--- src/rtl/pipeline_sequencer.sv ---
// +----------------------------------------------------------------------------+
// | pipeline_sequencer: hazard, forwarding and stall/kill control for F-DX-W.   |
// | Revision: 1.0                                                              |
// +----------------------------------------------------------------------------+
`default_nettype none

module pipeline_sequencer #(
    parameter int REDIRECT_BUBBLES = 1,
    parameter int CNT_W            = 16
) (
    input  logic             clk,
    input  logic             rst_n,
    input  logic             dx_valid_i,
    input  logic [4:0]       dx_rs1_i,
    input  logic [4:0]       dx_rs2_i,
    input  logic             dx_use_rs1_i,
    input  logic             dx_use_rs2_i,
    input  logic [4:0]       dx_rd_i,
    input  logic             dx_reg_write_i,
    input  logic             dx_mem_op_i,
    input  logic             dx_is_load_i,
    input  logic             dx_redirect_i,
    input  logic             imem_ready_i,
    input  logic             dmem_ack_i,
    input  logic             cnt_clr_i,
    output logic             pc_en_o,
    output logic             dx_en_o,
    output logic             dx_kill_o,
    output logic             w_en_o,
    output logic             dmem_req_o,
    output logic [1:0]       fwd_a_o,
    output logic [1:0]       fwd_b_o,
    output logic [CNT_W-1:0] stall_cnt_o,
    output logic [CNT_W-1:0] flush_cnt_o
);

    typedef enum logic [1:0] {
        ST_RUN        = 2'd0,
        ST_MEM_WAIT   = 2'd1,
        ST_REDIRECT   = 2'd2,
        ST_FETCH_WAIT = 2'd3
    } state_t;

    localparam logic [1:0] BUBBLES = 2'(REDIRECT_BUBBLES);

    state_t           state_q, state_d;
    logic [1:0]       bub_q, bub_d;
    logic             w_valid_q, w_reg_write_q, w_mem_op_q, w_is_load_q, w_done_q;
    logic [4:0]       w_rd_q;
    logic [CNT_W-1:0] stall_cnt_q, flush_cnt_q;
    logic             mem_stall;
    logic             kill_in_flight;

    assign dmem_req_o     = w_valid_q & w_mem_op_q & ~w_done_q;
    assign mem_stall      = dmem_req_o & ~dmem_ack_i;
    // Whatever sits in DX while redirecting is a wrong-path fetch.
    assign kill_in_flight = (state_q == ST_REDIRECT);
    assign stall_cnt_o    = stall_cnt_q;
    assign flush_cnt_o    = flush_cnt_q;

    // MEM_WAIT and FETCH_WAIT share the RUN evaluation once the pipe may move,
    // so a redirect held in DX across a memory wait is taken on the ack cycle.
    always_comb begin
        state_d   = state_q;
        bub_d     = bub_q;
        pc_en_o   = 1'b1;
        dx_en_o   = 1'b1;
        w_en_o    = 1'b1;
        dx_kill_o = 1'b0;
        if (mem_stall) begin
            pc_en_o = 1'b0;
            dx_en_o = 1'b0;
            w_en_o  = 1'b0;
            if (state_q == ST_RUN) state_d = ST_MEM_WAIT;
        end else if (state_q == ST_REDIRECT) begin
            dx_kill_o = 1'b1;
            pc_en_o   = imem_ready_i;
            bub_d     = bub_q - 2'd1;
            if (bub_q <= 2'd1) state_d = ST_RUN;
        end else if (dx_valid_i && dx_redirect_i) begin
            dx_kill_o = ~imem_ready_i;
            state_d   = ST_REDIRECT;
            bub_d     = BUBBLES;
        end else if (!imem_ready_i) begin
            pc_en_o   = 1'b0;
            dx_kill_o = 1'b1;
            state_d   = ST_FETCH_WAIT;
        end else begin
            state_d = ST_RUN;
        end
    end

    always_comb begin
        fwd_a_o = 2'b00;
        fwd_b_o = 2'b00;
        if (w_valid_q && w_reg_write_q && (w_rd_q != 5'd0)) begin
            if (dx_use_rs1_i && (w_rd_q == dx_rs1_i)) fwd_a_o = w_is_load_q ? 2'b10 : 2'b01;
            if (dx_use_rs2_i && (w_rd_q == dx_rs2_i)) fwd_b_o = w_is_load_q ? 2'b10 : 2'b01;
        end
    end

    always_ff @(posedge clk or negedge rst_n) begin
        if (!rst_n) begin
            state_q       <= ST_REDIRECT;
            bub_q         <= BUBBLES;
            w_valid_q     <= 1'b0;
            w_rd_q        <= 5'd0;
            w_reg_write_q <= 1'b0;
            w_mem_op_q    <= 1'b0;
            w_is_load_q   <= 1'b0;
            w_done_q      <= 1'b0;
            stall_cnt_q   <= '0;
            flush_cnt_q   <= '0;
        end else begin
            state_q <= state_d;
            bub_q   <= bub_d;
            if (w_en_o) begin
                w_valid_q     <= dx_valid_i & ~kill_in_flight;
                w_rd_q        <= dx_rd_i;
                w_reg_write_q <= dx_reg_write_i;
                w_mem_op_q    <= dx_mem_op_i;
                w_is_load_q   <= dx_is_load_i;
                w_done_q      <= 1'b0;
            end else if (dmem_req_o && dmem_ack_i) begin
                w_done_q <= 1'b1;
            end
            if (cnt_clr_i) begin
                stall_cnt_q <= '0;
                flush_cnt_q <= '0;
            end else begin
                if (!pc_en_o) stall_cnt_q <= stall_cnt_q + CNT_W'(1);
                if (dx_kill_o && kill_in_flight) flush_cnt_q <= flush_cnt_q + CNT_W'(1);
            end
        end
    end

endmodule

`default_nettype wire

--- config.mk ---
export PLATFORM = asap7
export DESIGN_NAME = pipeline_sequencer
export DESIGN_NICKNAME = d
export VERILOG_FILES = /design/src/rtl/pipeline_sequencer.sv
export SDC_FILE = /design/constraint.sdc
export NUM_CORES = 1
export LEC_CHECK = 0
export BUFFER_PORTS_ARGS = -buffer_cell BUFx4_ASAP7_75t_R
export CAP_MARGIN = 20
export CORE_MARGIN = 1.2
export CORE_UTILIZATION = 50
export CORNER = TC
export CTS_CLUSTER_DIAMETER = 15
export DETAILED_ROUTE_END_ITERATION = 16
export PLACE_DENSITY = 0.78
export SKIP_CTS_REPAIR_TIMING = 1
export SLEW_MARGIN = 15
export SYNTH_ARGS = -nofsm -noshare
export SYNTH_HDL_FRONTEND = slang
export SYNTH_SLANG_ARGS = --single-unit
--- constraint.sdc ---
# times in ps, capacitances in fF
create_clock -name clk -period 260 [get_ports clk]
set_input_delay 39 -clock clk [delete_from_list [all_inputs] [get_ports clk]]
set_output_delay 39 -clock clk [all_outputs]
set_load 5 [all_outputs]
==> flow_summary.yaml, run 1 <==
clocking:
  cts_root_buf: "BUFx2"
  cts_buffers: 5
  cts_tree: "built"
  clkLatencyLatePin_ps: 56
  clk_pin_slew_ps: 43
  cts_buffer_depth: 2
  cts_htree_levels: 2
  clock_sinks: 46
yosys:
  yosys_warnings: 1
  synth_seq_cells: 46
  synthSimpleGateAreaFrac: 0.236
  synth_top_area_share: 0.447
  synth_compound_area_frac: 0.189
  synthXorXnorAreaFrac: 0.0494
  yosysSeqAreaShare: 0.447
  synthAdderAreaFrac: 0
  synthTopCellsByArea: "DFFASRHQNx1 (45%), OAI21x1 (6.3%), INVx1 (4.9%), OR3x1 (4.3%), AND2x2 (3.8%)"
  synth_comb_area_leader: "simple AND/OR/NAND/NOR gates"
  syn-cell-area_um2: 39.0
  ys_types: 32
  syn_avg_cell_area_um2: 0.140
  yosysTopAreaCell: "DFFASRHQNx1"
  netlist_instances: 278
critical_path:
  crit_start: "w_rd_q[3]"
  path_class: "flop to output port"
  critPathLaunchType: "flop"
  path_max_fanout: 5
  crit_required_ps: 221
  cp-end-kind: "output port"
  cp.arrival_ps: 286
  ff2ff_path_depth: 5
  regToRegStartpoint: "flush_cnt_o[1]"
sta:
  fin_setup_tns_ps: -348
  fin_crit_ps: 325
  finalSetupViolCount: 15
  rsz0062_at_grt: "yes"
  tightest_slew_ps: 147
  fin_crit_sh: 1.25
  slew_viol_final: 0
  relSlewSlack: 0.542
  hold_viol: 0
  skew_ps: 6.73
  setup_slack_ps: -64.6
  fmax_mhz: 3080
global_routing:
  grt_max_degree: 47
  overflow: 0
  grt_usage: 0.0796
  grt_pass1_vias: 2908
  grt_pass1_wl_mm: 1.32
route:
  wl_per_cell_um: 1.65
  ant_nets: 0
  drt_iter0_markers: 115
  route.vias.total: 3254
  first_pass_iters: 4
  wirelength_um: 857
  drc_errors: 0
  vias_per_cell: 6.27
die:
  std_cell_rows: 32
  start_util: 0.516
  dieWidth_um: 11.2
  num_io_pins: 68
  die_h_um: 11.2
  die_area_um2: 126
  core_area_um2: 75.6
placement:
  placedInstanceArea_um2: 52.5
  gp_congestion: 0.561
  port_buffers: 67
  hpwl_um: 622
layout:
  n_fill_cell: 379
  syn_to_final_growth_pct: 45.4
  layout-drive-gt1-share: 0.459
  fin_nets: 481
  fin_area_um2: 56.7
  diodes: 0
power:
  peakVddDrop_uv: 3680
  powerDensity_nw_per_um2: 8700
  cellLeakagePower_nw: 53.9
run_status:
  status: "finished, violations left"
  failed_checks: "negative setup slack"
min_path:
  hp-class: "input pin to async pin"
flow_run:
  maxCapViolations: 0
==> critical path, stage by stage (launching register included) <==
cell         delay, ps
DFFASRHQNx1         82
OA222x2             39
AND4x1              29
OA211x2             29
AND3x1              29
BUFx6f              21
==> cell families (layout without fill, tap and decap cells) <==
| family | count (synthesis) | in the layout |
|---|---|---|
| AOI/OAI and AO/OA | 61 | 61 |
| and+or+nand+nor | 100 | 100 |
| buffers and inverters | 57 | 189 |
| DFF | 46 | 46 |
| other | 2 | 47 |
| xor gates and xnor gates | 12 | 12 |
==> power breakdown <==
part	internal, mW	switching [mW]	total, mW
Combinational	0.103	0.0980	0.201
Clock	0.0523	0.0660	0.118
Sequential	0.160	0.0143	0.174
Total	0.315	0.178	0.493
==> through the flow <==
stage | hold WS [ps] | power, mW | setup slack (ps) | utilization | instances
2_1_floorplan | 12.3 | 0.296 | -15.8 | - | 323
3_3_place_gp | 57.7 | 0.351 | -4.48 | 0.695 | 484
3_5_place_dp | 58.0 | 0.353 | -7.76 | 0.695 | 484
4_1_cts | -6.66 | 0.468 | -69.4 | 0.706 | 492
5_1_grt | 0.0703 | 0.510 | -75.2 | 0.750 | 519
6_report | 1.95 | 0.493 | -64.6 | 0.750 | 519
==> cell type report <==
cell class	count	area, um2	area share
tie	47	2.06	0.0363
multi-input combinational	173	18.7	0.329
timing repair buffer	135	13.7	0.243
clock buffer	8	0.816	0.0144
inverter	46	2.08	0.0368
tap	64	1.87	0.0329
sequential	46	17.4	0.308
==> state kept, by name, summed over array words and instances, names as in the netlist <==
signal / cells
w_done_q: 1
w_valid_q: 1
state_q: 2
stall_cnt_o: 16
flush_cnt_o: 16
w_is_load_q: 1
w_rd_q: 5
w_reg_write_q: 1
w_mem_op_q: 1
bub_q: 2
==> Yosys cell counts <==
master       instances
OA222x2              2
XOR2x2               3
OR2x2               10
OR3x1               19
XNOR2x2              9
BUFx3                2
OR3x2                1
AOI221x1             1
BUFx6f               1
AND2x2              17
AO31x2               2
BUFx2                8
AND5x1               1
DFFASRHQNx1         46
AOI22x1              1
AND4x1               3
TIEHIx1              1
AOI21x1              3
INVx1               44
AO22x1               1
OA21x2               7
OR4x1               14
AND3x1              16
NAND2x1              8
AOI211x1             3
OAI21x1             21
NOR2x1               5
INVx2                2
TIELOx1              1
AO21x1              10
OR5x1                6
OA211x2             10
==> cell usage in the layout, fill, tap and decap left out, types with 5 or more instances in the layout <==
| cell | instances |
|---|---|
| AND2x2 | 17 |
| OAI21x1 | 21 |
| OR2x2 | 10 |
| AO21x1 | 10 |
| INVx1 | 44 |
| OR5x1 | 6 |
| BUFx3 | 59 |
| AND3x1 | 15 |
| XNOR2x2 | 9 |
| BUFx2 | 10 |
| OA211x2 | 10 |
| BUFx6f | 10 |
| OR3x1 | 18 |
| TIEHIx1 | 46 |
| NAND2x1 | 8 |
| DFFASRHQNx1 | 46 |
| NOR2x1 | 5 |
| OA21x2 | 7 |
| OR4x1 | 14 |
| BUFx4 | 57 |
==> final timing paths <==
check,end,slack (ps)
worst max-delay path,fwd_b_o[0],-65
worst max register to register,flush_cnt_o[10],-12
worst min register to register,w_reg_write_q,56
max in group asynchronous,bub_q[0],187
min in group clk,w_rd_q[3],3
worst min-delay path,stall_cnt_o[10],2
==> routing by layer <==
metal	wire length, um	up-vias	global-route usage
M1	-	1256	-
M2	310	1740	0.174
M3	427	219	0.165
M4	88	39	0.0247
M5	30	0	0.0230
M6	0	0	0
M7	0	-	0
Note: power is estimated with default switching activity, not from simulation.
==> run 2, diff against run 1 <==
--- a/config.mk
+++ b/config.mk
@@ -5,10 +5,11 @@
 export SDC_FILE = /design/constraint.sdc
 export NUM_CORES = 1
 export LEC_CHECK = 0
+export ABC_AREA = 1
 export BUFFER_PORTS_ARGS = -buffer_cell BUFx4_ASAP7_75t_R
 export CAP_MARGIN = 20
 export CORE_MARGIN = 1.2
-export CORE_UTILIZATION = 50
+export CORE_UTILIZATION = 51
 export CORNER = TC
 export CTS_CLUSTER_DIAMETER = 15
 export DETAILED_ROUTE_END_ITERATION = 16
==> flow_summary.yaml, run 2 <==
clocking:
  clkLatencyLatePin_ps: 55
  cts_buffers: 5
  cts_buffer_depth: 2
  cts_root_buf: "BUFx2"
  cts_htree_levels: 2
  clock_sinks: 46
  cts_tree: "built"
  clk_pin_slew_ps: 40
yosys:
  synthTopCellsByArea: "DFFASRHQNx1 (39%), NOR2x1 (10%), NAND2x1 (8.5%), OAI21x1 (4.6%), AO21x1 (3.9%)"
  netlist_instances: 331
  synthTopCellsByCount: "NOR2x1 (54), DFFASRHQNx1 (46), NAND2x1 (44)"
  yosysTopAreaCell: "DFFASRHQNx1"
  yosysSeqAreaShare: 0.385
  async_flop_share: 1.00
  synth_seq_cells: 46
  syn_avg_cell_area_um2: 0.137
  synth_top_area_share: 0.385
  yosysMostFrequentCell: "NOR2x1"
  ys_types: 39
  synth_ff_type: "DFFASRHQNx1"
  syn-cell-area_um2: 45.3
  yosys_warnings: 1
layout:
  final_common_cell: "BUFx4"
  n_fill_cell: 485
  diodes: 0
  multi_input_area_um2: 24.7
  final_cell_mix: "BUFx4 (58), NOR2x1 (54), DFFASRHQNx1 (46), TIEHIx1 (46), NAND2x1 (44)"
  syn_to_final_growth_pct: 34.2
  layout-drive-gt1-share: 0.369
  finalNonFillerCells: 559
  fin_nets: 517
  final-seq-area_um2: 17.4
die:
  std_cell_rows: 34
  dieWidth_um: 11.8
  num_io_pins: 68
  die_h_um: 11.8
  start_util: 0.528
  core_area_um2: 85.8
  die_area_um2: 140
critical_path:
  path_depth: 6
  cpLargestDelayFamily: "flip-flops"
  critical-path-max-stage-delay_ps: 82
  path_class: "flop to output port"
  cp.arrival_ps: 275
  path_max_fanout: 5
  crit_chain: "BUFx3, XOR2x2, AND3x1, NAND2x1, NOR2x1, BUFx6f"
  cp-end-kind: "output port"
  critPathLaunchType: "flop"
  cp_slowest_cell: "DFFASRHQNx1"
  ff2ff_path_depth: 8
  crit_required_ps: 221
  path_buf_inv: 2
run_status:
  failed_checks: "negative setup slack"
  status: "finished, violations left"
placement:
  port_buffers: 67
  hpwl_um: 701
  dp_cells: 523
  gp_congestion: 0.567
route:
  route.vias.total: 3291
  ant_nets: 0
  vias_per_cell: 5.89
  first_pass_iters: 3
  wl_per_cell_um: 1.61
  drc_errors: 0
  drt_iter0_markers: 37
  wirelength_um: 899
sta:
  skew_ps: 5.03
  setup_slack_ps: -54.1
  fin_crit_ps: 314
  slew_viol_final: 0
  finalSetupViolCount: 8
  fmax_mhz: 3180
  fin_hold_ws_ps: 4.23
  tightest_slew_ps: 118
  hold_viol: 0
  relSlewSlack: 0.632
  fin_crit_sh: 1.21
  rsz0062_at_grt: "yes"
global_routing:
  grt_pass1_vias: 3161
  grt_pass1_wl_mm: 1.42
  overflow: 0
  grt_usage: 0.0784
  grt_max_degree: 47
flow_run:
  maxCapViolations: 0
power:
  powerDensity_nw_per_um2: 8590
  cellLeakagePower_nw: 50.3
  peakVddDrop_uv: 3580
min_path:
  min_path_cells: 2
  hp-class: "input pin to flop"
## run 2: layout make-up
| type | count | area share |
|---|---|---|
| clock buffers | 8 | 0.0134 |
| inverters | 46 | 0.0367 |
| multi-input cells | 231 | 0.407 |
| flip-flops and latches | 46 | 0.287 |
| well taps | 68 | 0.0326 |
| tie cells | 47 | 0.0338 |
| repair buffers | 113 | 0.189 |
## run 2: worst paths after layout
check / startpoint / to / slack [ps]
setup / recovery: w_rd_q[4] / fwd_b_o[1] / -54
hold / removal: dx_is_load_i / w_is_load_q / 4
setup reg to reg: state_q[1] / stall_cnt_o[7] / 1
hold reg to reg: stall_cnt_o[4] / stall_cnt_o[4] / 60
max in group asynchronous: rst_n / state_q[1] / 180
min in group asynchronous: rst_n / stall_cnt_o[0] / 13
## run 2: power breakdown
group / switching (mW) / leakage, nW / internal [mW]
clock network: 0.0646 / 0.955 / 0.0523
logic: 0.123 / 42.3 / 0.102
registers: 0.0199 / 7.04 / 0.160
## run 2: layer usage
| layer | global-route usage | routed length, um | up-vias |
|---|---|---|---|
| M1 | - | - | 1310 |
| M2 | 0.161 | 306 | 1772 |
| M3 | 0.174 | 481 | 163 |
| M4 | 0.0205 | 69 | 46 |
| M5 | 0.0239 | 41 | 0 |
| M6 | 0 | 0 | 0 |
| M7 | 0 | 0 | - |
## run 2: cell families after synthesis
family | count (synthesis) | share of synthesized area
and+or+nand+nor | 156 | 0.353
AOI/OAI and AO/OA | 65 | 0.158
buffers and inverters | 52 | 0.0667
DFF | 46 | 0.385
xor gates and xnor gates | 10 | 0.0354
other | 2 | 0.00193
## run 2: metrics by stage
step           total power [mW]  setup TNS (ps)  area, um2  setup WS [ps]  utilization
3_5_place_dp              0.384               0       57.0           9.06        0.664
3_3_place_gp              0.381               0       57.0           12.1        0.664
5_1_grt                   0.541            -391       60.8          -67.0        0.708
2_1_floorplan             0.325               0       47.3           3.09            -
6_report                  0.522            -254       60.8          -54.1        0.708
4_1_cts                   0.499            -375       57.8          -59.3        0.674
==> run 3, diff against run 2 <==
--- a/config.mk
+++ b/config.mk
@@ -13,7 +13,7 @@
 export CORNER = TC
 export CTS_CLUSTER_DIAMETER = 15
 export DETAILED_ROUTE_END_ITERATION = 16
-export PLACE_DENSITY = 0.78
+export PLACE_DENSITY_LB_ADDON = 0.1
 export SKIP_CTS_REPAIR_TIMING = 1
 export SLEW_MARGIN = 15
 export SYNTH_ARGS = -nofsm -noshare
==> flow_summary.yaml, run 3 (same netlist as run 2, synthesis figures left out) <==
placement:
  gp_congestion: 0.563
  port_buffers: 67
  dp_slack_ps: 3.70
  placedInstanceArea_um2: 57.3
  hpwl_um: 710
route:
  wl_per_cell_um: 1.62
  dr_wl_m4_um: 77
  dr_wl_m3_um: 476
  ant_nets: 0
  m2Wirelength_um: 328
  route.vias.total: 3446
  drc_errors: 0
  vias_per_cell: 5.94
  first_pass_iters: 4
  drt_iter0_markers: 52
  wirelength_um: 939
layout:
  diodes: 0
  fin_nets: 538
  final_cell_mix: "BUFx4 (58), NOR2x1 (53), DFFASRHQNx1 (46), TIEHIx1 (46)"
  fin_area_um2: 63.5
  final_common_cell: "BUFx4"
  layout-drive-gt1-share: 0.400
  syn_to_final_growth_pct: 40.2
  final_util: 0.740
sta:
  relSlewSlack: 0.643
  setup_slack_ps: -51.4
  fin_crit_ps: 311
  fin_crit_sh: 1.20
  finalSetupViolCount: 18
  fmax_mhz: 3210
  rsz0062_at_grt: "yes"
  tightest_slew_ps: 114
  skew_ps: 6.50
  slew_viol_final: 0
  hold_viol: 0
min_path:
  min_path_cells: 2
  hp-class: "input pin to flop"
clocking:
  cts_buffers: 5
  clk_pin_slew_ps: 45
  cts_htree_levels: 2
  cts_root_buf: "BUFx2"
  clock_sinks: 46
  clkLatencyLatePin_ps: 57
  cts_tree: "built"
  cts_buffer_depth: 2
die:
  core_area_um2: 85.8
  num_io_pins: 68
  std_cell_rows: 34
  die_h_um: 11.8
  dieWidth_um: 11.8
  die_area_um2: 140
  start_util: 0.528
global_routing:
  grt_pass1_vias: 3172
  overflow: 0
  grt_max_degree: 47
  grt_pass1_wl_mm: 1.45
  grt_usage: 0.0802
critical_path:
  path_depth: 5
  path_max_fanout: 5
  path_buf_inv: 1
  cp-end-kind: "output port"
  path_class: "flop to output port"
  crit_required_ps: 221
  critical-path-max-stage-delay_ps: 84
  cpLargestDelayFamily: "flip-flops"
  cp_slowest_cell: "DFFASRHQNx1"
  cp.arrival_ps: 272
  crit_chain: "OR2x2, OA211x2, NAND3x1, NOR2x1, BUFx6f"
  ff2ff_path_depth: 9
  critPathLaunchType: "flop"
run_status:
  failed_checks: "negative setup slack"
  status: "finished, violations left"
flow_run:
  maxCapViolations: 0
power:
  peakVddDrop_uv: 3600
  powerDensity_nw_per_um2: 8670
  cellLeakagePower_nw: 55.1
-- run 3: worst reg2reg max path, stage by stage (launching register included) --
cell and delay, ps:
DFFASRHQNx1 81, NOR2x2 21, NAND3x2 18, BUFx6f 23, NAND2x2 18, BUFx6f 28, BUFx12f 20, NAND2x2 10
NAND2x1 10, AND3x2 27
-- run 3: worst paths after layout --
path | startpoint | endpoint | slack [ps]
max in group asynchronous | rst_n | state_q[1] | 181
worst max register to register | w_valid_q | stall_cnt_o[7] | -9
min in group asynchronous | rst_n | stall_cnt_o[11] | 9
worst min register to register | state_q[1] | state_q[1] | 60
worst min-delay path | dx_valid_i | w_valid_q | 7
worst max-delay path | w_rd_q[1] | fwd_a_o[0] | -51
-- run 3: metrics by stage --
stage / total power, mW / instances / hold WS [ps] / setup TNS (ps)
floorplan: 0.325 / 376 / 12.3 / 0
global placement: 0.386 / 527 / 61.7 / 0
detailed placement: 0.389 / 527 / 62.9 / 0
CTS: 0.505 / 535 / -4.03 / -446
global route: 0.570 / 580 / 3.12 / -594
finish: 0.550 / 580 / 7.36 / -340
-- run 3: layer usage --
layer	track usage	share of wire
M7	0	0
M6	0	0
M5	0.0335	0.061
M4	0.0217	0.082
M3	0.164	0.51
M2	0.174	0.35
-- run 3: layout make-up --
cell class	count	area (um2)
tie	47	2.06
clock inverter	1	0.0875
tap	68	1.98
clock buffer	7	0.744
multi-input combinational	231	24.9
sequential	46	17.4
timing repair buffer	134	14.0
fill	468	22.3
inverter	46	2.23
-- run 3: power by group --
| part | switching, mW | leakage [nW] | total (mW) | internal, mW |
|---|---|---|---|---|
| sequential | 0.0196 | 7.04 | 0.179 | 0.160 |
| clock | 0.0698 | 0.989 | 0.120 | 0.0505 |
| combinational | 0.131 | 47.1 | 0.251 | 0.120 |
| total | 0.220 | 55.1 | 0.550 | 0.330 |
